$ cat config.mk
export PLATFORM = ihp-sg13g2
export DESIGN_NAME = reaction_ctrl
export DESIGN_NICKNAME = d
export VERILOG_FILES = /design/src/rtl/reaction_ctrl.sv
export SDC_FILE = /design/constraint.sdc
export NUM_CORES = 1
export LEC_CHECK = 0
export BUFFER_PORTS_ARGS = -buffer_cell sg13g2_buf_2
export CAP_MARGIN = 25
export CORE_ASPECT_RATIO = 1.5
export CORE_UTILIZATION = 65
export CTS_BUF_LIST = sg13g2_buf_16
export DETAILED_ROUTE_END_ITERATION = 10
export PLACE_DENSITY = 0.88
export REMOVE_ABC_BUFFERS = 1
export SYNTH_ARGS = -nofsm -noshare
export SYNTH_HDL_FRONTEND = slang
export SYNTH_SLANG_ARGS = --single-unit
$ cat constraint.sdc
create_clock -name clk -period 3.6 [get_ports clk]
set_input_delay 0.72 -clock clk [delete_from_list [all_inputs] [get_ports clk]]
set_output_delay 0.72 -clock clk [all_outputs]
set_load 0.005 [all_outputs]
$ cat src/rtl/reaction_ctrl.sv
// Reaction-timer round controller: ms tick divider, LFSR pre-delay, reaction
// timing with saturation, and high-score tracking for the HEX/LED display path.
module reaction_ctrl #(
  parameter int          TICK_DIV       = 50000,
  parameter int          TIME_W         = 14,
  parameter int          MAX_MS         = 9999,
  parameter int          MIN_DELAY_MS   = 1000,
  parameter int          RANGE_LOG2     = 11,
  parameter int          DLY_W          = 13,
  parameter logic [15:0] LFSR_SEED      = 16'hACE1,
  parameter bit          FALSE_START_EN = 1'b1
) (
  input  logic              clk,
  input  logic              rst,
  input  logic              start,
  input  logic              react,
  input  logic              show_hi,
  input  logic              clear_hi,
  input  logic              buffs_mode,
  output logic [2:0]        state,
  output logic              go_led,
  output logic              ms_tick,
  output logic [TIME_W-1:0] react_time,
  output logic [TIME_W-1:0] hi_score,
  output logic              hi_valid,
  output logic              new_hi,
  output logic              timeout,
  output logic              false_start
);

  typedef enum logic [2:0] {
    HI_SCORE    = 3'd0,
    DELAYING    = 3'd1,
    TIMING      = 3'd2,
    DISPLAYING  = 3'd3,
    GO_BUFFS    = 3'd4,
    FALSE_START = 3'd5
  } state_t;

  localparam int                TCW       = (TICK_DIV > 1) ? $clog2(TICK_DIV) : 1;
  localparam logic [TCW-1:0]    TICK_LAST = TCW'(TICK_DIV - 1);
  localparam logic [15:0]       LFSR_MASK = 16'hB400;
  localparam logic [TIME_W-1:0] MAX_T     = TIME_W'(MAX_MS);
  localparam logic [TIME_W-1:0] MAX_M1    = TIME_W'(MAX_MS - 1);
  localparam logic [DLY_W-1:0]  DLY_MIN   = DLY_W'(MIN_DELAY_MS);

  state_t             cur;
  logic [TCW-1:0]     tick_cnt;
  logic [TCW-1:0]     tick_nxt;
  logic [15:0]        lfsr;
  logic [DLY_W-1:0]   dly_cnt;
  logic [DLY_W-1:0]   dly_load;
  logic [TIME_W-1:0]  ms_cnt;
  logic               hi_better;

  assign state = cur;

  always_comb begin
    tick_nxt = (tick_cnt == TICK_LAST) ? '0 : tick_cnt + TCW'(1);
  end

  // ms_tick is registered so it is high exactly while tick_cnt sits at TICK_LAST.
  always_ff @(posedge clk) begin
    if (rst) begin
      tick_cnt <= '0;
      ms_tick  <= 1'b0;
    end else begin
      tick_cnt <= tick_nxt;
      ms_tick  <= (tick_nxt == TICK_LAST);
    end
  end

  always_ff @(posedge clk) begin
    if (rst) begin
      lfsr <= LFSR_SEED;
    end else if (lfsr[0]) begin
      lfsr <= (lfsr >> 1) ^ LFSR_MASK;
    end else begin
      lfsr <= lfsr >> 1;
    end
  end

  always_comb begin
    dly_load  = DLY_MIN + DLY_W'(lfsr[RANGE_LOG2-1:0]);
    hi_better = !hi_valid || (ms_cnt < hi_score);
  end

  always_ff @(posedge clk) begin
    if (rst) begin
      cur         <= HI_SCORE;
      dly_cnt     <= '0;
      ms_cnt      <= '0;
      react_time  <= '0;
      hi_score    <= MAX_T;
      hi_valid    <= 1'b0;
      new_hi      <= 1'b0;
      timeout     <= 1'b0;
      false_start <= 1'b0;
      go_led      <= 1'b0;
    end else begin
      new_hi <= 1'b0;
      if (buffs_mode) begin
        cur    <= GO_BUFFS;
        go_led <= 1'b0;
      end else begin
        case (cur)
          HI_SCORE, DISPLAYING, FALSE_START: begin
            if (start) begin
              cur         <= DELAYING;
              dly_cnt     <= dly_load;
              timeout     <= 1'b0;
              false_start <= 1'b0;
            end else if (show_hi && cur != HI_SCORE) begin
              cur <= HI_SCORE;
            end
          end
          DELAYING: begin
            if (react && FALSE_START_EN) begin
              cur         <= FALSE_START;
              false_start <= 1'b1;
            end else if (ms_tick) begin
              if (dly_cnt == '0) begin
                cur    <= TIMING;
                ms_cnt <= '0;
                go_led <= 1'b1;
              end else begin
                dly_cnt <= dly_cnt - DLY_W'(1);
              end
            end
          end
          TIMING: begin
            // react samples ms_cnt before any same-cycle increment, so a react
            // on the final tick is recorded as MAX_MS-1 rather than a timeout.
            if (react) begin
              cur        <= DISPLAYING;
              go_led     <= 1'b0;
              react_time <= ms_cnt;
              if (hi_better && !clear_hi) begin
                hi_score <= ms_cnt;
                hi_valid <= 1'b1;
                new_hi   <= 1'b1;
              end
            end else if (ms_tick) begin
              if (ms_cnt >= MAX_M1) begin
                cur        <= DISPLAYING;
                go_led     <= 1'b0;
                ms_cnt     <= MAX_T;
                react_time <= MAX_T;
                timeout    <= 1'b1;
              end else begin
                ms_cnt <= ms_cnt + TIME_W'(1);
              end
            end
          end
          GO_BUFFS: begin
            cur <= HI_SCORE;
          end
          default: begin
            cur    <= HI_SCORE;
            go_led <= 1'b0;
          end
        endcase
        if (clear_hi) begin
          hi_score <= MAX_T;
          hi_valid <= 1'b0;
        end
      end
    end
  end

endmodule

# After elaboration in Yosys (flattened, before gate mapping)
# Cells that the tools add are included.
[op_classes]
add_sub_neg = 4
magnitude_cmp = 2
eq_ne = 26
muxes = 50
bitwise_logic = 5
n_reduce_logical = 29
[op_table]
columns = ["operator", "n"]
rows = [
  ["14-bit 2-to-1 mux", 13],
  ["13-bit 2-to-1 mux", 4],
  ["16-bit equality test (second input constant)", 2],
  ["16-bit 2-to-1 mux", 2],
  ["14-bit case mux with 2 select lines", 1],
  ["3-bit 2-to-1 mux", 9],
  ["13-bit case mux with 2 select lines", 1],
  ["4-bit != test (second input constant)", 5],
  ["2-bit != test (second input constant)", 9],
  ["6-bit AND reduction", 3],
  ["16-bit by 1-bit adder with 16-bit output (second input constant)", 1],
  ["1-bit 2-to-1 mux", 16],
  ["2-bit nonzero test", 8],
  ["3-bit != test (second input constant)", 5],
  ["14-bit by 1-bit adder with 14-bit output (second input constant)", 1],
  ["14-bit greater-or-equal comparator (second input constant)", 1],
  ["14-bit < comparator", 1],
  ["13-bit zero test", 1],
  ["13-bit by 1-bit subtractor with 13-bit output (second input constant)", 1],
  ["10-bit by 11-bit adder with 12-bit output (first input constant)", 1],
  ["4-bit AND reduction", 3],
  ["5-bit AND reduction", 2],
  ["3-bit case mux with 3 select lines", 1],
  ["4-bit OR reduction", 2],
  ["15 further kinds", 23],
]
[word_totals]
ff_bits = 96
inputBits = 7
output_inout_bits = 37
word_cells = 130

# Depth between registers and ports, before layout
# Gate-level depths: netlist of the first run.
[depth]
depth_word = 7
depth_mapped = 9
mapped_depth_nobuf = 6

# Least setup slack after synthesis of the first run
# No wires, ideal clock.
[synth_timing]
path_type = "in2reg"
start = "input port react"
end = "register dly_cnt[6]"
setup_ns = 0.122
arrival_time_ns = 1.604
required_time_ns = 3.478
slack_ns = 1.874
cell_stages = 9
path_buffers = 3
path_cell_list = "buf_1 nand3b_1 a21oi_1 o21ai_1 a221oi_1 buf_4 buf_8 nor2b_1 o21ai_1"
[synth_via]
elab_chain_cells = 2
[synth_lines]
columns = ["item", "line_no", "rtl"]
rows = [
  ["start, declared", "16", "input logic react,"],
  ["2-bit != test (no source line)", "-", ""],
  ["6-bit AND reduction (no source line)", "-", ""],
  ["end signal, assigned", "110", "dly_cnt <= dly_load;"],
  ["end signal, assigned", "127", "dly_cnt <= dly_cnt - DLY_W'(1);"],
  ["end, declared", "51", "logic [DLY_W-1:0] dly_cnt;"],
]
# Every way passes these cells.
# A chain may end at the register's enable or synchronous reset.

# Worst setup path in the final report of the first run
[layout_timing]
start = "input port react"
end = "register dly_cnt[3]"
# Same word-level chain as after synthesis.

==> results of run 1 <==
## worst max path at each step
| stage | slack (ns) | end | from |
|---|---|---|---|
| 2_1_floorplan | 1.54 | dly_cnt[0] | react |
| 3_3_place_gp | 1.48 | dly_cnt[0] | react |
| 3_5_place_dp | 1.41 | dly_cnt[2] | start |
| 4_1_cts | 1.63 | dly_cnt[3] | start |
| 5_1_grt | 1.44 | dly_cnt[3] | state[2] |
| 6_report | 1.59 | dly_cnt[3] | react |
## flip-flops by register name, indices dropped and copies added (netlist names), 3 cells and up
register and cells:
react_time 14, tick_cnt 16, ms_cnt 14, lfsr 16, state 3, dly_cnt 13
hi_score 14
## per-layer routing
metal / vias up / GRT usage (%)
Metal5: - / 0
Metal1: 2397 / -
Metal2: 2112 / 29.6
Metal4: 4 / 0.947
Metal3: 269 / 12.3
## final cells by class
| cell class | instances | area [um^2] |
|---|---|---|
| Tie cell | 96 | 697 |
| Timing Repair Buffer | 78 | 644 |
| Multi-Input combinational cell | 432 | 4470 |
| Inverter | 43 | 234 |
| Clock buffer | 17 | 771 |
| Sequential cell | 96 | 4700 |
| Fill cell | 616 | 3270 |
## where the power goes
part	internal [uW]	switching, uW	total (uW)
Clock	680	302	982
Combinational	55.4	84.4	140
Sequential	1460	18.3	1480
## synthesized netlist by cell type
| cell | instances |
|---|---|
| nor4_2 | 3 |
| nand3b_1 | 10 |
| and2_1 | 4 |
| nand3_1 | 32 |
| nor2_1 | 40 |
| nor3_1 | 27 |
| xor2_1 | 11 |
| buf_8 | 5 |
| or3_1 | 12 |
| nor4_1 | 7 |
| a221oi_1 | 17 |
| xnor2_1 | 13 |
| a21oi_2 | 3 |
| a21o_1 | 13 |
| and3_1 | 2 |
| nor2b_2 | 1 |
| a22oi_1 | 1 |
| nor2b_1 | 23 |
| nand2b_1 | 21 |
| or2_1 | 16 |
| buf_2 | 19 |
| inv_1 | 43 |
| buf_1 | 21 |
| o21ai_1 | 38 |
| nand2_2 | 1 |
| nand2_1 | 46 |
| nand4_1 | 9 |
| buf_4 | 5 |
| tiehi | 1 |
| nor3_2 | 11 |
| dfrbpq_1 | 96 |
| or4_1 | 2 |
| and4_1 | 1 |
| a21oi_1 | 50 |
| mux2_1 | 18 |
## placed cells by master, fill, tap and decap left out, types with 2 or more instances in the layout
cell type  instances
or4_1              2
buf_1             35
or2_1             16
nand2_1           46
or3_1             12
nor3_1            27
o21ai_1           38
buf_2             43
buf_16            17
nor3_2            11
nand3b_1          10
inv_1             43
nor2b_1           23
xor2_1            11
a21oi_2            3
nand2b_1          21
and2_1             4
a21oi_1           50
dfrbpq_1          96
xnor2_1           13
nor4_2             3
nand3_1           32
tiehi             96
a21o_1            13
a221oi_1          17
nand4_1            9
and3_1             2
mux2_1            18
nor2_1            40
nor4_1             7
## stage by stage
| step | area (um^2) | utilization (%) | hold WS (ns) |
|---|---|---|---|
| 5_1_grt | 11500 | 77.9 | 0.278 |
| 3_3_place_gp | 10700 | 72.7 | 0.255 |
| 3_5_place_dp | 10700 | 72.7 | 0.260 |
| 4_1_cts | 11500 | 77.9 | 0.268 |
| 2_1_floorplan | 10100 | - | 0.243 |
| 6_report | 11500 | 77.9 | 0.264 |
## worst register-to-register path: stages (launching register included)
cell and delay [ns]:
dfrbpq_1 0.20, buf_1 0.14, nor2b_1 0.11, nor3_1 0.13
o21ai_1 0.16, a221oi_1 0.34, buf_1 0.22, buf_1 0.21
mux2_1 0.21, a21oi_1 0.08
## kinds of logic after synthesis
group,synth area share (%)
xor+xnor,3.51
flops,47.4
buf+inv,7.55
simple gates,25.5
mux,3.29
other cells,0.0731
compound gates,12.7
==> results.py, run 1 <==
metrics = {
    "clock_network": {
        "clock-root-buffer": "buf_16",
        "cts_num_sinks": 96,
        "cts_buffers": 17,
        "cts_tree": "done",
        "cts_resized": 0,
        "cts_setup_buffers": 0,
        "clock_path_buffers": 2,
        "htreeDepth": 4,
        "insertion_delay_ns": 0.22,
        "clk_pin_slew_ns": 0.02,
        "holdBufCountCts": 0,
    },
    "sta": {
        "finalSetupViolCount": 0,
        "skew_ns": 0.0204,
        "rsz0062_at_grt": "no",
        "final_hold_viol_count": 0,
        "slew_violations": 0,
        "fmax_mhz": 498,
        "slew_headroom_pct": 79.9,
        "worstMarginPinSlew_ns": 0.504,
        "drv_fanout": 1,
        "finalSetupTns_ns": 0,
        "min_period_ns": 2.01,
        "finalCritPeriodShare_pct": 55.7,
        "worst_slack_ns": 1.59,
    },
    "floorplan": {
        "ios": 44,
        "dieArea_um2": 25300,
        "initial_core_util_pct": 67.1,
        "die_w_um": 136,
        "fp.dieH_um": 186,
        "core_um2": 14800,
        "taps": 0,
        "num_rows": 39,
    },
    "yosys": {
        "synth_cell_type_count": 35,
        "syn_avg_cell_area_um2": 16.0,
        "synth-seq-cells": 96,
        "syn_inst": 622,
        "seq_area_frac_synth_pct": 47.4,
        "yosysTopAreaCell": "dfrbpq_1",
        "ys_top_cells_by_area": "dfrbpq_1 47%, a21oi_1 4.6%, o21ai_1 3.5%, nand2_1 3.4%, mux2_1 3.3%",
        "synthesis.area_um2": 9930,
        "synth_warnings": 1,
        "yosys.area.top_type_share_pct": 47.4,
    },
    "drt": {
        "dr.pass1.iters": 5,
        "route.detailed.drc": 0,
        "postRouteAntennaNets": 0,
        "route.metal3.wl_mm": 6.02,
        "vias": 4782,
        "wl_metal2_mm": 10.2,
        "via_per_inst": 6.28,
        "wl_per_cell_um": 23.4,
        "dr.max_layer_used": "Metal5",
        "wl_mm": 17.8,
        "dr.first_iter.drc_count": 442,
        "wl_metal4_mm": 1.62,
    },
    "setup_path": {
        "critPathMaxFanout": 8,
        "reg2reg_depth": 9,
        "cp.arrival_ns": 2.09,
        "r2r_end": "dly_cnt[3]",
        "r2r_start": "state[0]",
        "cp-start-kind": "input port",
        "crit_cells": 9,
        "worst-path-buf-inv": 3,
        "critPathRequiredTime_ns": 3.68,
        "reg2reg_slack_ns": 1.65,
        "crit_slowest_cell": "a221oi_1",
        "critical_path_class": "input port to register",
        "crit_path_end_kind": "register",
        "crit_chain": "buf_2 -> nand3b_1 -> a21oi_1 -> o21ai_1 -> a221oi_1 -> buf_1 -> buf_1 -> mux2_1 -> a21oi_1",
        "crit_family": "compound AO/OA/AOI/OAI gates",
        "slowest_delay_ns": 0.32,
    },
    "placement": {
        "place_congestion": 0.496,
        "dp_slack_ns": 1.41,
        "port_buffers": 43,
        "dp_cells": 745,
        "hpwl_mm": 13.9,
    },
    "status": {
        "violations": "max-fanout violations",
        "outcome": "complete, but fails checks",
    },
    "power_and_ir_drop": {
        "peakVddDrop_uv": 2520,
        "power.leakage_uw": 0.273,
        "powerDensity_nw_per_um2": 226,
        "power_uw": 2600,
    },
    "global_routing": {
        "grt_pass1_vias": 4556,
        "antenna_found_initial": 0,
        "grt_pass1_wl_mm": 29.3,
        "grt_use_total_pct": 10.2,
        "grt_max_degree": 17,
        "grt_overflow": 0,
    },
    "run": {
        "max-cap-violations": 0,
    },
    "min_path": {
        "worstHoldPathCells": 1,
        "holdCritStartpoint": "lfsr[15]",
        "holdPathEnd": "lfsr[14]",
        "hold_class": "register to register",
    },
    "layout": {
        "layout-drive-gt1-share_pct": 10.4,
        "instances_no_fill": 762,
        "n_antenna_cell": 0,
        "area_growth_pct": 16.0,
        "nNetsFinal": 771,
    },
}
No activity file was read; power rests on OpenSTA's default activity.
==> run 2, diff against run 1 <==
Settings changed: ABC_AREA set to 1, CORE_UTILIZATION 65 to 54, PLACE_DENSITY 0.88 to 0.78.
Clock period 3.6 ns to 1.6 ns, I/O delays scaled along.
==> results.py, run 2 <==
metrics = {
    "setup_path": {
        "reg2reg_depth": 15,
        "cp.arrival_ns": 1.93,
        "critPathMaxFanout": 3,
        "worst-path-buf-inv": 3,
        "reg2reg_slack_ns": -0.23,
        "crit_slowest_cell": "dfrbpq_2",
        "crit_family": "simple AND/OR/NAND/NOR gates",
        "cp-start-kind": "register",
        "critPathRequiredTime_ns": 1.69,
        "r2r_start": "dly_cnt[1]",
        "crit_path_end_kind": "register",
        "crit_chain": "inv_2 -> nand3b_1 -> nor2_2 -> nand2_2 -> nor2_2 -> nand4_1 -> nor4_2 -> nand2_2 -> o21ai_1 -> nand2_2 -> buf_1 -> buf_2 -> nor3_2 -> and2_1 -> nor3_2",
        "slowest_delay_ns": 0.18,
        "path_common_cell": "nand2_2",
        "critical_path_class": "register to register",
        "r2r_end": "ms_cnt[5]",
    },
    "clock_network": {
        "clock_path_buffers": 2,
        "clock-root-buffer": "buf_16",
        "insertion_delay_ns": 0.21,
        "clk_pin_slew_ns": 0.03,
        "htreeDepth": 4,
        "cts_buffers": 17,
        "cts_num_sinks": 96,
        "cts_tree": "done",
    },
    "yosys": {
        "synth-seq-cells": 96,
        "yosysTopAreaCell": "dfrbpq_1",
        "synthTopCellsByCount": "96 x dfrbpq_1, 90 x nand2_1, 86 x inv_1",
        "syn_avg_cell_area_um2": 14.6,
        "synth_warnings": 1,
        "ys_top_cells_by_area": "dfrbpq_1 52%, nand2_1 7.2%, nor2_1 6.3%, a21oi_1 5.8%, inv_1 5.1%",
        "synthesis.area_um2": 9110,
        "synthFlopType": "dfrbpq_1",
        "yosys.area.top_type_share_pct": 51.6,
        "seq_area_frac_synth_pct": 51.6,
        "synth_cell_type_count": 30,
        "synth.most_common_cell": "dfrbpq_1",
        "syn_inst": 625,
    },
    "layout": {
        "largestRegisters": "lfsr: 16 flops, tick_cnt: 16 flops",
        "layout-drive-gt1-share_pct": 24.0,
        "area_growth_pct": 37.5,
        "n_antenna_cell": 0,
        "nNetsFinal": 902,
        "layout.cells.most_common": "buf_1",
        "final_cell_mix": "104 x buf_1, 96 x tiehi, 89 x dfrbpq_1",
    },
    "floorplan": {
        "num_rows": 41,
        "dieArea_um2": 27400,
        "die_w_um": 141,
        "fp.dieH_um": 194,
        "core_um2": 16400,
        "ios": 44,
        "taps": 0,
        "initial_core_util_pct": 55.7,
    },
    "sta": {
        "final_hold_viol_count": 0,
        "finalSetupViolCount": 20,
        "rsz0062_at_grt": "yes",
        "drv_fanout": 1,
        "finalSetupTns_ns": -1.99,
        "finalCritPeriodShare_pct": 115,
        "fmax_mhz": 545,
        "fin_hold_ws_ns": 0.265,
        "skew_ns": 0.00446,
        "slew_violations": 0,
        "min_period_ns": 1.83,
        "worstMarginPinSlew_ns": 0.250,
        "worst_slack_ns": -0.235,
        "slew_headroom_pct": 90.0,
    },
    "global_routing": {
        "grt_pass1_wl_mm": 30.0,
        "use_metal4_pct": 0.648,
        "grtUsagemetal3_pct": 11.5,
        "grt_max_degree": 17,
        "grt_busiest_layer": "Metal2",
        "grt_overflow": 0,
        "grtUsagemetal2_pct": 28.7,
        "grt_pass1_vias": 4717,
        "grt_use_total_pct": 9.67,
        "antenna_found_initial": 0,
    },
    "drt": {
        "via_per_inst": 5.55,
        "wl_per_cell_um": 21.7,
        "postRouteAntennaNets": 0,
        "dr.first_iter.drc_count": 398,
        "dr.pass1.iters": 4,
        "route.detailed.drc": 0,
        "vias": 4953,
        "wl_mm": 19.3,
    },
    "placement": {
        "place_congestion": 0.465,
        "port_buffers": 43,
        "hpwl_mm": 14.0,
        "dp_slack_ns": -0.139,
    },
    "power_and_ir_drop": {
        "peakVddDrop_uv": 12400,
        "power.leakage_uw": 0.329,
        "powerDensity_nw_per_um2": 515,
    },
    "min_path": {
        "holdPathEnd": "lfsr[14]",
        "hold_class": "register to register",
        "worstHoldPathCells": 1,
        "holdCritStartpoint": "lfsr[15]",
    },
    "status": {
        "violations": "max-fanout violations, negative setup slack",
        "outcome": "complete, but fails checks",
    },
    "run": {
        "max-cap-violations": 0,
    },
}
==> run 2: cell type report <==
type	count	area (um^2)
multi-input cells	412	4110
inverters	89	510
repair buffers	183	1720
fillers	686	3840
flip-flops and latches	96	4720
clock buffers	17	771
tie cells	96	697
==> run 2: report_power, final <==
group          total (uW)  internal (uW)  switching [uW]
combinational         798            351             446
clock                2230           1530             699
sequential           3420           3360            60.1
total                6450           5250            1210
==> run 2: stage by stage <==
step	cells	area [um^2]	utilization, %	power, uW
after floorplan	693	9590	-	3780
after global placement	841	10800	66.2	4010
after detailed placement	841	10800	66.2	4030
after CTS	890	12000	73.2	6370
after global routing	893	12500	76.6	6650
final	893	12500	76.6	6450
==> run 2: worst register-to-register path: cells and delay by family (launching register included) <==
family	cells	stage delay (ns)
compound gates	1	0.15
buf+inv	3	0.21
flops	1	0.18
simple gates	11	1.19
==> run 2: worst max path at each step <==
stage                     from          end  slack, ns  depth (start not counted)
detailed placement  dly_cnt[0]    ms_cnt[5]      -0.14                         14
global route        dly_cnt[1]    ms_cnt[5]      -0.37                         15
floorplan             state[0]  dly_cnt[11]      -0.62                         10
CTS                 dly_cnt[1]   ms_cnt[13]      -0.09                         16
global placement    dly_cnt[1]    ms_cnt[1]      -0.06                         13
finish              dly_cnt[1]    ms_cnt[5]      -0.23                         15
==> run 2: metal layers <==
metal   wire length, um  up-vias
Metal1                -     2572
Metal2            11500     2156
Metal3             6230      222
Metal4             1560        3
Metal5               25        -
==> run 2: timing repair <==
item,in CTS,in global routing
resized for setup,29,108
setup buffers,34,15
pin swaps,5,34
hold buffers,0,0
setup endpoints to repair,28,57
==> run 2: cells by family after synthesis <==
group,after synthesis,share of synthesized area (%)
AO/OA/AOI/OAI,111,12.1
XOR/XNOR,16,2.55
buffers and inverters,116,7.71
flip-flops,96,51.6
other,1,0.0797
AND/OR/NAND/NOR,285,25.9
==> run 3, diff against run 2 <==
Settings changed: ABC_AREA 1 to unset, SKIP_CTS_REPAIR_TIMING set to 1.
==> results.py, run 3 (same netlist as run 1, synthesis figures left out) <==
metrics = {
    "status": {
        "outcome": "complete, but fails checks",
        "violations": "max-fanout violations",
    },
    "sta": {
        "fin_hold_ws_ns": 0.265,
        "fmax_mhz": 663,
        "skew_ns": 0.00558,
        "worstMarginPinSlew_ns": 0.337,
        "min_period_ns": 1.51,
        "finalSetupViolCount": 0,
        "finalCritPeriodShare_pct": 94.2,
        "slew_headroom_pct": 86.5,
        "rsz0062_at_grt": "no",
        "final_hold_viol_count": 0,
        "slew_violations": 0,
        "drv_fanout": 1,
    },
    "clock_network": {
        "clock_path_buffers": 2,
        "htreeDepth": 4,
        "cts_buffers": 17,
        "insertion_delay_ns": 0.22,
        "cts_tree": "done",
        "clock-root-buffer": "buf_16",
        "clk_pin_slew_ns": 0.02,
        "cts_num_sinks": 96,
    },
    "drt": {
        "dr.pass1.iters": 5,
        "vias": 4890,
        "dr.first_iter.drc_count": 397,
        "wl_per_cell_um": 23.8,
        "route.detailed.drc": 0,
        "postRouteAntennaNets": 0,
        "wl_mm": 18.8,
        "via_per_inst": 6.20,
    },
    "power_and_ir_drop": {
        "power.leakage_uw": 0.450,
        "p_int_uw": 4970,
        "p_comb_share_pct": 5.7,
        "clockPowerShare_pct": 37.6,
        "peakVddDrop_uv": 7400,
        "powerDensity_nw_per_um2": 501,
        "p_sw_uw": 917,
        "seqPwrFrac_pct": 56.7,
        "swShare_pct": 15.6,
    },
    "layout": {
        "stdcell_area_um2": 11700,
        "area_growth_pct": 18.3,
        "final_cell_mix": "96 x dfrbpq_1, 96 x tiehi, 55 x buf_1",
        "largestRegisters": "lfsr: 16 flops, tick_cnt: 16 flops",
        "nNetsFinal": 798,
        "final_util_pct": 65.5,
        "layout-drive-gt1-share_pct": 11.0,
        "n_antenna_cell": 0,
    },
    "placement": {
        "place_congestion": 0.533,
        "hpwl_mm": 15.0,
        "port_buffers": 43,
        "placedInstanceArea_um2": 10900,
    },
    "setup_path": {
        "cp.arrival_ns": 1.59,
        "crit_path_end_kind": "register",
        "slowest_delay_ns": 0.22,
        "critPathRequiredTime_ns": 1.68,
        "crit_chain": "nor4_2 -> nand4_1 -> buf_4 -> nor4_2 -> o21ai_1 -> buf_4 -> o21ai_1 -> a21oi_1",
        "crit_slowest_cell": "dfrbpq_1",
        "critPathMaxFanout": 7,
        "critical_path_class": "register to register",
        "cp-start-kind": "register",
    },
    "global_routing": {
        "grt_use_total_pct": 8.97,
        "grt_pass1_wl_mm": 29.7,
        "grt_pass1_vias": 4607,
        "grt_max_degree": 17,
        "antenna_found_initial": 0,
        "grt_overflow": 0,
    },
    "floorplan": {
        "core_um2": 17900,
        "ios": 44,
        "fp.dieH_um": 201,
        "num_rows": 43,
        "dieArea_um2": 29300,
        "die_w_um": 146,
        "taps": 0,
        "initial_core_util_pct": 55.3,
    },
    "min_path": {
        "hold_class": "register to register",
    },
    "run": {
        "max-cap-violations": 0,
    },
}
==> run 3: cell count changes in the layout (fill, tap and decap cells not counted), sizes merged, moves of 11 or more <==
cell / delta
nor2: -43
o21ai: +11
or3: +12
buf: -78
mux2: +18
or2: +16
inv: -46
nand2: -46
nand2b: +13
==> run 3: worst paths after layout <==
| kind | startpoint | slack (ns) | to | cells after the start |
|---|---|---|---|---|
| setup / recovery | dly_cnt[0] | 0.09 | ms_cnt[0] | 8 |
| hold / removal | lfsr[15] | 0.26 | lfsr[14] | 1 |
| setup reg to reg | dly_cnt[0] | 0.09 | ms_cnt[0] | 8 |
| hold reg to reg | lfsr[15] | 0.26 | lfsr[14] | 1 |
==> run 3: final cells by class <==
class	instances	area, um^2
fillers	907	6200
flip-flops and latches	96	4700
clock buffers	17	771
inverters	43	234
tie cells	96	697
repair buffers	105	869
multi-input cells	432	4470
==> run 3: worst max-delay path, delay by kind of cell (launching register included) <==
| kind | cells | cell delay (ns) |
|---|---|---|
| simple gates | 3 | 0.45 |
| compound gates | 3 | 0.43 |
| buf+inv | 2 | 0.27 |
| flops | 1 | 0.22 |
==> run 3: power by group through the flow <==
| stage | clock, uW | sequential, uW | combinational, uW |
|---|---|---|---|
| 2_1_floorplan | 0 | 3350 | 204 |
| 3_3_place_gp | 0 | 3360 | 307 |
| 3_5_place_dp | 0 | 3360 | 314 |
| 4_1_cts | 2250 | 3340 | 316 |
| 5_1_grt | 2330 | 3340 | 368 |
| 6_report | 2210 | 3340 | 333 |
==> run 3: per-stage QoR <==
step                      setup WS (ns)  cells  TNS, ns  total power (uW)
after floorplan                 -0.0674    667   -0.410              3550
after global placement           0.0579    770        0              3660
after detailed placement        0.00988    770        0              3670
after CTS                        0.0110    787        0              5900
after global routing            0.00829    789        0              6040
final                            0.0925    789        0              5880
==> run 3: routing by layer <==
| metal | track usage, % | wire [um] |
|---|---|---|
| Metal2 | 27.0 | 10700 |
| Metal3 | 10.3 | 6350 |
| Metal4 | 1.03 | 1670 |
| Metal5 | 0 | 0 |
